<file path="src/rtl/wb_master_pkg.sv">
// rtl/wb_master_pkg.sv - shared types and constants for the Wishbone burst master
//
// Purpose : FSM state encoding and Wishbone cycle-type identifier codes.
// Ports   : none (package).
package wb_master_pkg;

    typedef enum logic [1:0] {
        ST_IDLE    = 2'd0,
        ST_WR_WAIT = 2'd1,
        ST_WR      = 2'd2,
        ST_RD      = 2'd3
    } state_e;

    localparam logic [2:0] CTI_CLASSIC = 3'b000;
    localparam logic [2:0] CTI_INCR    = 3'b010;
    localparam logic [2:0] CTI_EOB     = 3'b111;

endpackage

</file>
<file path="src/rtl/wb_master_timeout.sv">
// rtl/wb_master_timeout.sv - ack-timeout watchdog counter
//
// Purpose : counts cycles spent with strobe high and no acknowledge; flags
//           expiry once the count reaches TIMEOUT.
// Ports   : sys_clk, RESETN - clock, asynchronous active-low reset
//           clr             - force count to zero (has priority over en)
//           en              - advance count by one
//           expire          - count has reached TIMEOUT
module wb_master_timeout
    import wb_master_pkg::*;
#(
    parameter int TIMEOUT = 255
) (
    input  logic sys_clk,
    input  logic RESETN,
    input  logic clr,
    input  logic en,
    output logic expire
);

    localparam logic [15:0] LIMIT = 16'(TIMEOUT);

    logic [15:0] cnt_q;
    logic [15:0] cnt_d;

    always_comb begin
        cnt_d = cnt_q;
        if (clr) begin
            cnt_d = '0;
        end else if (en && (cnt_q != 16'hFFFF)) begin
            // Saturate rather than wrap so expiry cannot be missed.
            cnt_d = cnt_q + 16'd1;
        end
    end

    always_ff @(posedge sys_clk or negedge RESETN) begin
        if (!RESETN) begin
            cnt_q <= '0;
        end else begin
            cnt_q <= cnt_d;
        end
    end

    assign expire = (cnt_q >= LIMIT);

endmodule

</file>
<file path="src/rtl/wb_burst_master.sv">
// rtl/wb_burst_master.sv - Wishbone B3 incrementing-burst master with timeout
//
// Purpose : accepts a command (address, length, direction), runs it as an
//           incrementing Wishbone burst, streams write data in and read data
//           out, and aborts if the slave stops acknowledging.
// Ports   : sys_clk, RESETN                 - clock, async active-low reset
//           req_valid/req_ready/req_we/
//           req_addr/req_len                - command channel
//           wr_data/wr_valid/wr_ready       - write-data stream
//           rd_data/rd_valid/rd_last        - read-data stream
//           done/err                        - completion / abort pulses
//           wb_*                            - Wishbone master interface
module wb_burst_master
    import wb_master_pkg::*;
#(
    parameter int AW      = 26,
    parameter int DW      = 32,
    parameter int BL      = 5,
    parameter int TIMEOUT = 255
) (
    input  logic              sys_clk,
    input  logic              RESETN,
    input  logic              req_valid,
    output logic              req_ready,
    input  logic              req_we,
    input  logic [AW-1:0]     req_addr,
    input  logic [BL-1:0]     req_len,
    input  logic [DW-1:0]     wr_data,
    input  logic              wr_valid,
    output logic              wr_ready,
    output logic [DW-1:0]     rd_data,
    output logic              rd_valid,
    output logic              rd_last,
    output logic              done,
    output logic              err,
    output logic              wb_cyc_o,
    output logic              wb_stb_o,
    output logic              wb_we_o,
    output logic [AW-1:0]     wb_addr_o,
    output logic [DW-1:0]     wb_dat_o,
    output logic [DW/8-1:0]   wb_sel_o,
    output logic [2:0]        wb_cti_o,
    input  logic              wb_ack_i,
    input  logic [DW-1:0]     wb_dat_i
);

    localparam int            BW         = BL + 1;
    localparam logic [AW-1:0] ADDR_STEP  = AW'(DW / 8);
    localparam logic [AW-1:0] ALIGN_MASK = ~AW'(DW / 8 - 1);
    localparam logic [BW-1:0] ONE_BEAT   = BW'(1);

    state_e          state_q,    state_d;
    logic [AW-1:0]   addr_q,     addr_d;
    logic [BW-1:0]   beats_q,    beats_d;
    logic            we_q,       we_d;
    logic            cyc_q,      cyc_d;
    logic            stb_q,      stb_d;
    logic [DW-1:0]   dat_q,      dat_d;
    logic [DW-1:0]   rd_data_q,  rd_data_d;
    logic            rd_valid_q, rd_valid_d;
    logic            rd_last_q,  rd_last_d;
    logic            done_q,     done_d;
    logic            err_q,      err_d;

    logic ack_eff;
    logic last_beat;
    logic expire;

    // An acknowledge only counts while the strobe is actually asserted.
    assign ack_eff   = wb_ack_i & stb_q;
    assign last_beat = (beats_q == ONE_BEAT);

    wb_master_timeout #(
        .TIMEOUT (TIMEOUT)
    ) u_timeout (
        .sys_clk (sys_clk),
        .RESETN  (RESETN),
        .clr     (~stb_q | ack_eff),
        .en      (stb_q & ~wb_ack_i),
        .expire  (expire)
    );

    always_comb begin
        state_d    = state_q;
        addr_d     = addr_q;
        beats_d    = beats_q;
        we_d       = we_q;
        cyc_d      = cyc_q;
        stb_d      = stb_q;
        dat_d      = dat_q;
        rd_data_d  = rd_data_q;
        rd_valid_d = 1'b0;
        rd_last_d  = 1'b0;
        done_d     = 1'b0;
        err_d      = 1'b0;
        wr_ready   = 1'b0;

        unique case (state_q)
            ST_IDLE: begin
                if (req_valid) begin
                    addr_d  = req_addr & ALIGN_MASK;
                    // Zero length encodes the full 2^BL beats.
                    beats_d = {(req_len == '0), req_len};
                    we_d    = req_we;
                    cyc_d   = 1'b1;
                    if (req_we) begin
                        stb_d   = 1'b0;
                        state_d = ST_WR_WAIT;
                    end else begin
                        stb_d   = 1'b1;
                        state_d = ST_RD;
                    end
                end
            end

            ST_WR_WAIT: begin
                wr_ready = 1'b1;
                if (wr_valid) begin
                    dat_d   = wr_data;
                    stb_d   = 1'b1;
                    state_d = ST_WR;
                end
            end

            ST_WR: begin
                if (ack_eff) begin
                    addr_d  = addr_q + ADDR_STEP;
                    beats_d = beats_q - ONE_BEAT;
                    if (last_beat) begin
                        state_d = ST_IDLE;
                        cyc_d   = 1'b0;
                        stb_d   = 1'b0;
                        we_d    = 1'b0;
                        done_d  = 1'b1;
                    end else begin
                        // Pull the next beat in the ack cycle so the burst
                        // stays back-to-back when data is ready.
                        wr_ready = 1'b1;
                        if (wr_valid) begin
                            dat_d = wr_data;
                        end else begin
                            stb_d   = 1'b0;
                            state_d = ST_WR_WAIT;
                        end
                    end
                end else if (expire) begin
                    state_d = ST_IDLE;
                    cyc_d   = 1'b0;
                    stb_d   = 1'b0;
                    we_d    = 1'b0;
                    err_d   = 1'b1;
                end
            end

            ST_RD: begin
                if (ack_eff) begin
                    rd_data_d  = wb_dat_i;
                    rd_valid_d = 1'b1;
                    rd_last_d  = last_beat;
                    addr_d     = addr_q + ADDR_STEP;
                    beats_d    = beats_q - ONE_BEAT;
                    if (last_beat) begin
                        state_d = ST_IDLE;
                        cyc_d   = 1'b0;
                        stb_d   = 1'b0;
                        we_d    = 1'b0;
                        done_d  = 1'b1;
                    end
                end else if (expire) begin
                    state_d = ST_IDLE;
                    cyc_d   = 1'b0;
                    stb_d   = 1'b0;
                    we_d    = 1'b0;
                    err_d   = 1'b1;
                end
            end

            default: begin
                state_d = ST_IDLE;
            end
        endcase
    end

    always_ff @(posedge sys_clk or negedge RESETN) begin
        if (!RESETN) begin
            state_q    <= ST_IDLE;
            addr_q     <= '0;
            beats_q    <= '0;
            we_q       <= 1'b0;
            cyc_q      <= 1'b0;
            stb_q      <= 1'b0;
            dat_q      <= '0;
            rd_data_q  <= '0;
            rd_valid_q <= 1'b0;
            rd_last_q  <= 1'b0;
            done_q     <= 1'b0;
            err_q      <= 1'b0;
        end else begin
            state_q    <= state_d;
            addr_q     <= addr_d;
            beats_q    <= beats_d;
            we_q       <= we_d;
            cyc_q      <= cyc_d;
            stb_q      <= stb_d;
            dat_q      <= dat_d;
            rd_data_q  <= rd_data_d;
            rd_valid_q <= rd_valid_d;
            rd_last_q  <= rd_last_d;
            done_q     <= done_d;
            err_q      <= err_d;
        end
    end

    assign req_ready = (state_q == ST_IDLE);
    assign rd_data   = rd_data_q;
    assign rd_valid  = rd_valid_q;
    assign rd_last   = rd_last_q;
    assign done      = done_q;
    assign err       = err_q;
    assign wb_cyc_o  = cyc_q;
    assign wb_stb_o  = stb_q;
    assign wb_we_o   = we_q;
    assign wb_addr_o = addr_q;
    assign wb_dat_o  = dat_q;
    assign wb_sel_o  = {(DW / 8){cyc_q}};
    assign wb_cti_o  = !cyc_q    ? CTI_CLASSIC :
                       last_beat ? CTI_EOB     : CTI_INCR;

endmodule

</file>
<file path="config.mk">
export PLATFORM = ihp-sg13g2
export DESIGN_NAME = wb_burst_master
export DESIGN_NICKNAME = d
export VERILOG_FILES = /design/src/rtl/wb_master_pkg.sv /design/src/rtl/wb_master_timeout.sv /design/src/rtl/wb_burst_master.sv
export SDC_FILE = /design/constraint.sdc
export NUM_CORES = 1
export LEC_CHECK = 0
export BUFFER_PORTS_ARGS = -buffer_cell sg13g2_buf_4
export CORE_ASPECT_RATIO = 1.25
export CORE_MARGIN = 22
export CORE_UTILIZATION = 30
export DETAILED_ROUTE_END_ITERATION = 6
export SETUP_SLACK_MARGIN = 0.02
export SYNTH_ARGS = -nofsm -noshare
export SYNTH_HDL_FRONTEND = slang
export SYNTH_HIERARCHICAL = 1
export SYNTH_SLANG_ARGS = --single-unit
</file>
<file path="constraint.sdc">
create_clock -name sys_clk -period 2.6 [get_ports sys_clk]
set_input_delay 0.26 -clock sys_clk [delete_from_list [all_inputs] [get_ports sys_clk]]
set_output_delay 0.26 -clock sys_clk [all_outputs]
set_load 0.02 [all_outputs]
</file>
==> impl_metrics.tcl, run 1 <==
set metrics [dict create \
    status "finished, violations left" \
    violations "max-fanout violations" \
    nNetsFinal 903 \
    diodes 0 \
    wl_metal3_um 13550 \
    yosys-top-cells-area "dfrbpq_1 (56%), mux2_1 (13%), o21ai_1 (3.8%)" \
    setup-violations-final 0 \
    power.total_mw 9.204 \
    route.detailed.wl_per_inst_um 32.02 \
    slew_headroom 0.8610 \
    synth_area_per_cell_um2 19.29 \
    dp_slack_ns 0.9322 \
    worstPathMaxFanout 8 \
    ff2ff_path_depth 8 \
    pwr_density_cell_nw_per_um2 621.3 \
    final_area_um2 14810 \
    setup_tns_ns 0 \
    grt_max_degree 17 \
    comb_power_share 0.299 \
    critPathKind "reg -> out" \
    crit_buf_inv 4 \
    clock-sinks 119 \
    tritoncts "done" \
    fin_skew_ns 0.02625 \
    wl_metal2_um 11780 \
    netlist.area_leader.share 0.5628 \
    port_buffers 202 \
    switchingPower_mw 2.493 \
    place_congestion 0.6050 \
    drv_fanout 1 \
    dp_hpwl_um 20210 \
    worstSetupEndpointType "output port" \
    hold_depth 3 \
    path_delay_family "buffers and inverters" \
    setup_ws_ns 0.9637 \
    rows 54 \
    worst_pin_slew_ns 0.3486 \
    fillers 1966 \
    postCtsSetupBuffers 0 \
    slowest_stage "dfrbpq_1" \
    clock.fmax_ghz 0.6111 \
    crit_top_cell "buf_1" \
    syn_area_um2 10360 \
    start_util 0.3056 \
    wl_metal4_um 583 \
    overflow 0 \
    cp.arrival_ns 1.38 \
    io_pins 207 \
    ys_ff_latch 119 \
    seqCellArea_um2 5830 \
    post-route-min-period_ns 1.636 \
    fin_crit_sh 0.6294 \
    die_w_um 210.2 \
    critical-path-max-stage-delay_ns 0.23 \
    seq_power_share 0.423 \
    grt_usage 0.06608 \
    cts_buffers 49 \
    cp_data_required_time_ns 2.34 \
    hold_viol_final 0 \
    drive_above_1_share 0.3251 \
    insertion_delay_ns 0.38 \
    cts.path.max_buffers 3 \
    final_cells 809 \
    holdBufCountCts 0 \
    clk_pin_slew_ns 0.02 \
    clkPwrFrac 0.278 \
    synth_common_cells "dfrbpq_1 (119), mux2_1 (72), o21ai_1 (43), nor2_1 (35), a21oi_1 (34)" \
    ys_seq_area_frac 0.5628 \
    synth_most_common_cell "dfrbpq_1" \
    postPlaceCellArea_um2 13260 \
    ant_nets 0 \
    crit_chain "or2_1 > inv_2 > buf_1 > buf_1 > buf_4" \
    htree_levels 5 \
    ir_drop_uv 8247 \
    root_buffer "buf_8" \
    core_um2 33900 \
    p_int_mw 6.710 \
    synthFlopType "dfrbpq_1" \
    fp.dieArea_um2 52920 \
    syn-instance-count 537 \
    yosysWarnings 4 \
    post-route-drc-count 0 \
    wl_um 25910 \
    final_util 0.4370 \
    syn2layout_area_growth_pct 43.00 \
    vias_per_cell 6.111 \
    cp_num_cells 5 \
    die_h_um 251.8 \
    holdWs_ns 0.07422 \
    slew_viol_final 0 \
    grt_pass1_vias 5268 \
    cp-start-kind "register" \
    hp-class "in -> reg" \
    vias 4944 \
    synth_cell_types 36 \
    drv_cap 0 \
    firstDrtPassIters 4 \
    rsz0062_at_grt "false" \
    switching_share 0.2709 \
    grt_pass1_wl_um 38640 \
    antenna_found_initial 0 \
    yosysTopAreaCell "dfrbpq_1" \
    ctsResizeCount 0 \
    multi_input_area_um2 3937 \
    first_iter_violations 196 \
    tap_cells 0 \
    p_leak_nw 1328 \
    dp.cells 751 \
]
==> cells by family (layout without fill, tap and decap cells) <==
group,count (synthesis),in the layout,share of synthesized area
mux,73,73,0.1280
other cells,1,2,0.0007007
compound gates,101,101,0.09612
flops,119,119,0.5628
buf+inv,72,343,0.05640
simple gates,171,171,0.1559
==> metal layers <==
layer   global-route usage  up-vias  share of wire
Metal1                   -     2535              -
Metal2              0.1472     2328           0.45
Metal3              0.1198       81           0.52
Metal4                   0        0          0.023
Metal5                   0        -              0
==> sequential cells by signal, summed over array words and instances (netlist names) <==
| signal | flops |
|---|---|
| rd_data | 32 |
| wb_dat_o | 32 |
| wb_addr_o | 24 |
| u_timeout/cnt_q | 16 |
| beats_q | 6 |
| state_q | 2 |
| done | 1 |
| err | 1 |
| rd_last | 1 |
| rd_valid | 1 |
| wb_cyc_o | 1 |
| wb_stb_o | 1 |
| wb_we_o | 1 |
==> final timing paths <==
path | startpoint | to | slack [ns]
setup / recovery | state_q[0] | req_ready | 0.96
hold / removal | req_addr[8] | wb_addr_o[8] | 0.07
setup reg to reg | wb_stb_o | wb_addr_o[25] | 1.04
hold reg to reg | u_timeout/cnt_q[6] | u_timeout/cnt_q[6] | 0.30
max in group asynchronous | RESETN | rd_data[28] | 1.69
min in group asynchronous | RESETN | wb_addr_o[9] | 0.25
==> placed cells by master (no fill, tap or decap), types with 9 or more instances in the layout <==
master	synthesis	layout
a21oi_1	34	34
and2_1	9	9
buf_1	17	49
dfrbpq_1	119	119
inv_1	32	41
mux2_1	72	72
nor2b_1	9	9
nand2_1	25	25
nand3_1	18	18
nor2_1	35	35
buf_8	4	33
a22oi_1	12	12
nand4_1	14	14
o21ai_1	43	43
nor3_1	20	20
buf_4	4	202
buf_16	0	16
==> worst min-delay path, stage by stage <==
cell	delay, ns
buf_4	0.06
inv_1	0.03
a221oi_1	0.06
==> power groups by stage <==
stage	Sequential (mW)	Combinational [mW]	Clock [mW]
after floorplan	4.17	1.18	0
after global placement	3.89	2.74	0
after detailed placement	3.91	2.74	0
after CTS	3.90	2.78	2.58
after global routing	3.96	2.96	2.69
final	3.89	2.75	2.56
==> final cells by class <==
type / instances / share of cell area
Inverter: 33 / 0.01225
Sequential cell: 119 / 0.3936
Multi-Input combinational cell: 345 / 0.2658
Clock inverter: 9 / 0.003307
Clock buffer: 49 / 0.1015
Timing Repair Buffer: 252 / 0.2226
Tie cell: 2 / 0.0009799
(Power assumes the default switching activity.)
==> run 2, diff against run 1 <==
Settings changed: ABC_AREA from default to 1.
Clock period 2.6 ns to 1.5 ns, I/O delays scaled along.
==> run 2 against run 1 <==
  * The run ends with max-fanout violations, negative setup slack unresolved
  * Clock skew is 0.021 ns lower
  * Design area is 14% higher
  * Highest routed layer unchanged
  * Sequential cell count stayed put
  * Non-clock buffer count is 139 higher
  * Synthesized area is 1.8% lower
==> impl_metrics.tcl, run 2 <==
set metrics [dict create \
    status "finished, violations left" \
    violations "max-fanout violations, negative setup slack" \
    fin_crit_sh 1.086 \
    drv_cap 0 \
    metal3_usage 0.1071 \
    syn2layout_area_growth_pct 65.60 \
    wl_um 27830 \
    diodes 0 \
    synth_common_cells "dfrbpq_1 (119), nand2_1 (65), mux2_1 (64), inv_1 (61), o21ai_1 (50)" \
    htree_levels 5 \
    rsz0062_at_grt "true" \
    yosysWarnings 4 \
    cts_buffers 49 \
    tritoncts "done" \
    crit_chain "nand2_2 > nor3_2 > nand4_1 > nor3_2 > nand3_1 > nor3_2 > nand4_1 > nor3_2 > xnor2_1 > nand2_1 > nand2b_2 > nand2_2" \
    critical-path-max-stage-delay_ns 0.19 \
    setup_tns_ns -0.9205 \
    port_buffers 202 \
    final_common_cell "buf_4" \
    grt_pass1_vias 5643 \
    final_area_um2 16840 \
    route.detailed.wl_per_inst_um 28.22 \
    setup-violations-final 20 \
    busiest_layer "Metal2" \
    slew_viol_final 0 \
    root_buffer "buf_8" \
    overflow 0 \
    die_h_um 249.8 \
    post-route-drc-count 0 \
    core_um2 33510 \
    critPathKind "reg -> reg" \
    yosysTopAreaCell "dfrbpq_1" \
    final_cell_mix "buf_4 (202), dfrbpq_1 (108), buf_1 (93)" \
    rows 54 \
    grt_max_degree 17 \
    grt_util_metal4 0.0005935 \
    hold_viol_final 0 \
    clk_pin_slew_ns 0.02 \
    worstSetupEndpointType "register" \
    final_util 0.5025 \
    crit_buf_inv 0 \
    ys_seq_area_frac 0.5734 \
    p_leak_nw 1216 \
    ant_nets 0 \
    hp-class "in -> reg" \
    firstDrtPassIters 4 \
    ir_drop_uv 25180 \
    netlist.area_leader.share 0.5734 \
    die_w_um 208.7 \
    final_cells 986 \
    clock.fmax_ghz 0.6137 \
    insertion_delay_ns 0.36 \
    vias_per_cell 5.402 \
    worstPathMaxFanout 4 \
    slowest_stage "nor3_2" \
    nNetsFinal 1078 \
    crit_top_cell "nor3_2" \
    antenna_found_initial 0 \
    synth_cell_types 25 \
    synthFlopType "dfrbpq_1" \
    grt_pass1_wl_um 40970 \
    dp_slack_ns -0.1391 \
    dp_hpwl_um 20000 \
    drive_above_1_share 0.3479 \
    vias 5326 \
    place_congestion 0.5163 \
    first_iter_violations 317 \
    slew_headroom 0.9039 \
    syn-instance-count 566 \
    path_delay_family "simple AND/OR/NAND/NOR gates" \
    io_pins 207 \
    start_util 0.3034 \
    metal2_usage 0.1798 \
    power.total_mw 16.75 \
    synth_area_per_cell_um2 17.96 \
    post-route-min-period_ns 1.629 \
    clock-sinks 119 \
    synth_most_common_cell "dfrbpq_1" \
    cp.arrival_ns 1.87 \
    fin_skew_ns 0.005158 \
    holdWs_ns 0.03481 \
    grt_usage 0.07000 \
    yosys-top-cells-area "dfrbpq_1 (57%), mux2_1 (11%), nand2_1 (4.6%)" \
    fp.dieArea_um2 52130 \
    cp_data_required_time_ns 1.74 \
    drv_fanout 1 \
    pwr_density_cell_nw_per_um2 994.7 \
    cp-start-kind "register" \
    dp.cells 832 \
    cts.path.max_buffers 3 \
    postPlaceCellArea_um2 13710 \
    tap_cells 0 \
    syn_area_um2 10170 \
    worst_pin_slew_ns 0.2409 \
    ys_ff_latch 119 \
    setup_ws_ns -0.1295 \
]
-- run 2: path summary, 6_finish.rpt --
| path | startpoint | to | slack (ns) | depth (start not counted) |
|---|---|---|---|---|
| min reg2reg | wb_we_o | wb_we_o | 0.30 | 2 |
| max reg2reg | wb_addr_o[2] | wb_addr_o[24] | -0.13 | 12 |
| max in group asynchronous | RESETN | wb_addr_o[2] | 0.60 | 5 |
| min | req_len[2] | beats_q[2] | 0.03 | 3 |
| max | wb_addr_o[2] | wb_addr_o[24] | -0.13 | 12 |
| min in group asynchronous | RESETN | wb_addr_o[15] | 0.39 | 2 |
-- run 2: tightest hold or removal path: stages --
cell and delay (ns):
buf_4 0.06, o21ai_1 0.09, a21oi_1 0.06
-- run 2: cell type report --
cell class              instances  area (µm²)
fillers                      1822       16670
flip-flops and latches        119        5850
repair buffers                391        5171
multi-input cells             353        3883
clock buffers                  51        1519
inverters                      61       352.0
clock inverters                 9       48.99
tie cells                       2       14.52
-- run 2: power breakdown --
part | total (mW) | switching, mW | internal [mW]
clock network | 4.46 | 1.27 | 3.19
registers | 6.77 | 0.583 | 6.19
logic | 5.51 | 2.72 | 2.79
total | 16.7 | 4.58 | 12.2
-- run 2: what timing repair did --
item / in CTS / in global routing
gates resized for setup: 8 / 42
hold buffers: 72 / 1
pin swaps: 3 / 11
endpoints found under the setup margin: 16 / 67
setup buffers: 18 / 11
endpoints found under the hold margin: 72 / 1
-- run 2: layer usage --
metal,up-vias,wire length (µm)
Metal5,-,0
Metal3,67,12290
Metal2,2434,15160
Metal1,2825,-
Metal4,0,367
-- run 2: logic make-up after synthesis --
group / share of synthesized area
XOR/XNOR: 0.01142
AND/OR/NAND/NOR: 0.1599
other: 0.0007138
multiplexers: 0.1142
flip-flops: 0.5734
AO/OA/AOI/OAI: 0.08313
buffers and inverters: 0.05728
==> run 3, diff against run 2 <==
Clock period 1.5 ns to 1.8 ns, I/O delays scaled along.
==> run 3 against run 2 <==
  * Maximum frequency down 8.0%
  * Worst hold slack worse by 0.016 ns
  * Clock skew up 0.0028 ns
  * The flow finishes with violations (max-fanout violations)
  * Design area down 3.1%
  * Count of clock-buffer cells in the layout down 2
  * First-iteration DRC count down 35%
  * Cell count down 4.2%
  * Via count down 2.5%
==> impl_metrics.tcl, run 3 (synthesized netlist as in run 2, its figures left out) <==
set metrics [dict create \
    first_iter_violations 207 \
    insertion_delay_ns 0.37 \
    root_buffer "buf_8" \
    antenna_found_initial 0 \
    fin_skew_ns 0.007997 \
    grt_max_degree 17 \
    p_leak_nw 1239 \
    worstPathMaxFanout 3 \
    vias 5191 \
    startpoint "wb_addr_o[3]" \
    htree_levels 5 \
    holdWs_ns 0.01910 \
    port_buffers 202 \
    rsz0062_at_grt "true" \
    setup-violations-final 0 \
    worst_pin_slew_ns 0.3662 \
    nNetsFinal 1039 \
    setup_ws_ns 0.02808 \
    ir_drop_uv 10080 \
    overflow 0 \
    clk_pin_slew_ns 0.03 \
    hold_viol_final 0 \
    final_common_cell "buf_4" \
    final_area_um2 16310 \
    cts_buffers 49 \
    die_h_um 249.8 \
    status "finished, violations left" \
    die_w_um 208.7 \
    place_congestion 0.5145 \
    reg2reg_slack_ns 0.03 \
    worstSetupEndpointType "register" \
    timing.rr.start "wb_addr_o[3]" \
    clock.fmax_ghz 0.5644 \
    endpoint "wb_addr_o[23]" \
    slew_viol_final 0 \
    slew_headroom 0.8539 \
    fp.dieArea_um2 52130 \
    tap_cells 0 \
    crit_top_cell "nor3_2" \
    ff2ff_path_depth 13 \
    io_pins 207 \
    clock-sinks 119 \
    critical-path-max-stage-delay_ns 0.21 \
    start_util 0.3034 \
    cp_data_required_time_ns 2.03 \
    slowest_stage "nand4_1" \
    final_cell_mix "buf_4 (202), dfrbpq_1 (114), inv_1 (69)" \
    hp-class "in -> reg" \
    rr_endpoint "wb_addr_o[23]" \
    cts.path.max_buffers 3 \
    grt_pass1_vias 5503 \
    grt_pass1_wl_um 39850 \
    cp.arrival_ns 2.00 \
    fin_crit_sh 0.9844 \
    diodes 0 \
    pwr_density_cell_nw_per_um2 844.8 \
    vias_per_cell 5.493 \
    post-route-drc-count 0 \
    cp-start-kind "register" \
    cp_num_cells 13 \
    route.detailed.wl_per_inst_um 29.09 \
    dp_hpwl_um 20020 \
    ant_nets 0 \
    critPathKind "reg -> reg" \
    core_um2 33510 \
    dp.cells 808 \
    drive_above_1_share 0.3164 \
    final_util 0.4867 \
    path_delay_family "simple AND/OR/NAND/NOR gates" \
    grt_usage 0.06837 \
    firstDrtPassIters 4 \
    post-route-min-period_ns 1.772 \
    syn2layout_area_growth_pct 60.40 \
    tritoncts "done" \
    rows 54 \
    drv_cap 0 \
    dp_slack_ns 0.05013 \
    final_cells 945 \
    postPlaceCellArea_um2 13470 \
    crit_buf_inv 2 \
    violations "max-fanout violations" \
    drv_fanout 1 \
    wl_um 27490 \
    crit_chain "nand2_2 > nor3_2 > nand4_1 > nor3_2 > nand3_1 > nor3_2 > nand4_1 > buf_1 > inv_2 > a21oi_1 > o21ai_1 > nand2b_1 > o21ai_1" \
]
run 3: cell types whose count changed in the layout (fill, tap and decap cells not counted), moves of 3 or more:
cell | previous run | this run
dfrbpq_1 | 108 | 114
nand2_1 | 42 | 55
buf_2 | 14 | 8
dlygate4sd3_1 | 73 | 67
dfrbpq_2 | 11 | 5
nor2_1 | 43 | 47
inv_1 | 61 | 69
nand2_2 | 29 | 16
nor2_2 | 5 | 1
buf_8 | 44 | 41
buf_1 | 93 | 67
inv_2 | 8 | 1
run 3: what timing repair did:
action | in CTS | in global routing
hold endpoints to repair | 60 | 7
resized for setup | 0 | 24
setup endpoints to repair | 0 | 15
setup buffers | 0 | 12
hold buffers | 60 | 7
run 3: layer usage:
layer   share of wire  wire length (µm)  global-route usage  vias to the layer above
Metal1              -                 -                   -                     2750
Metal2           0.54             14960              0.1703                     2387
Metal3           0.45             12250              0.1092                       54
Metal4          0.010               286                   0                        0
Metal5              0                 0                   0                        -
run 3: area by class of cell:
type,instances,area (µm²)
tie cells,2,14.52
clock inverters,9,48.99
flip-flops and latches,119,5839
clock buffers,49,1504
inverters,61,333.9
repair buffers,352,4774
multi-input cells,353,3796
fillers,1864,17200
run 3: power by group:
part | internal [mW] | total (mW) | switching (mW)
sequential | 5.15 | 5.65 | 0.497
combinational | 2.23 | 4.44 | 2.21
clock | 2.64 | 3.69 | 1.05
run 3: how the worst min path moves through the flow:
stage | startpoint | end | slack (ns) | cells past startpoint
floorplan | beats_q[4] | beats_q[4] | 0.27 | 2
global placement | beats_q[4] | beats_q[4] | 0.28 | 2
detailed placement | u_timeout/cnt_q[15] | u_timeout/cnt_q[15] | 0.29 | 2
CTS | wb_dat_i[27] | rd_data[27] | 0.001 | 2
global route | wr_data[2] | wb_dat_o[2] | 0.0009 | 2
finish | wr_data[2] | wb_dat_o[2] | 0.02 | 2
run 3: through the flow:
stage                     TNS, ns  total power, mW
after detailed placement        0            9.920
after floorplan                 0            7.740
final                           0            13.78
after global placement          0            9.900
after global routing      -0.3990            14.45
after CTS                       0            13.76
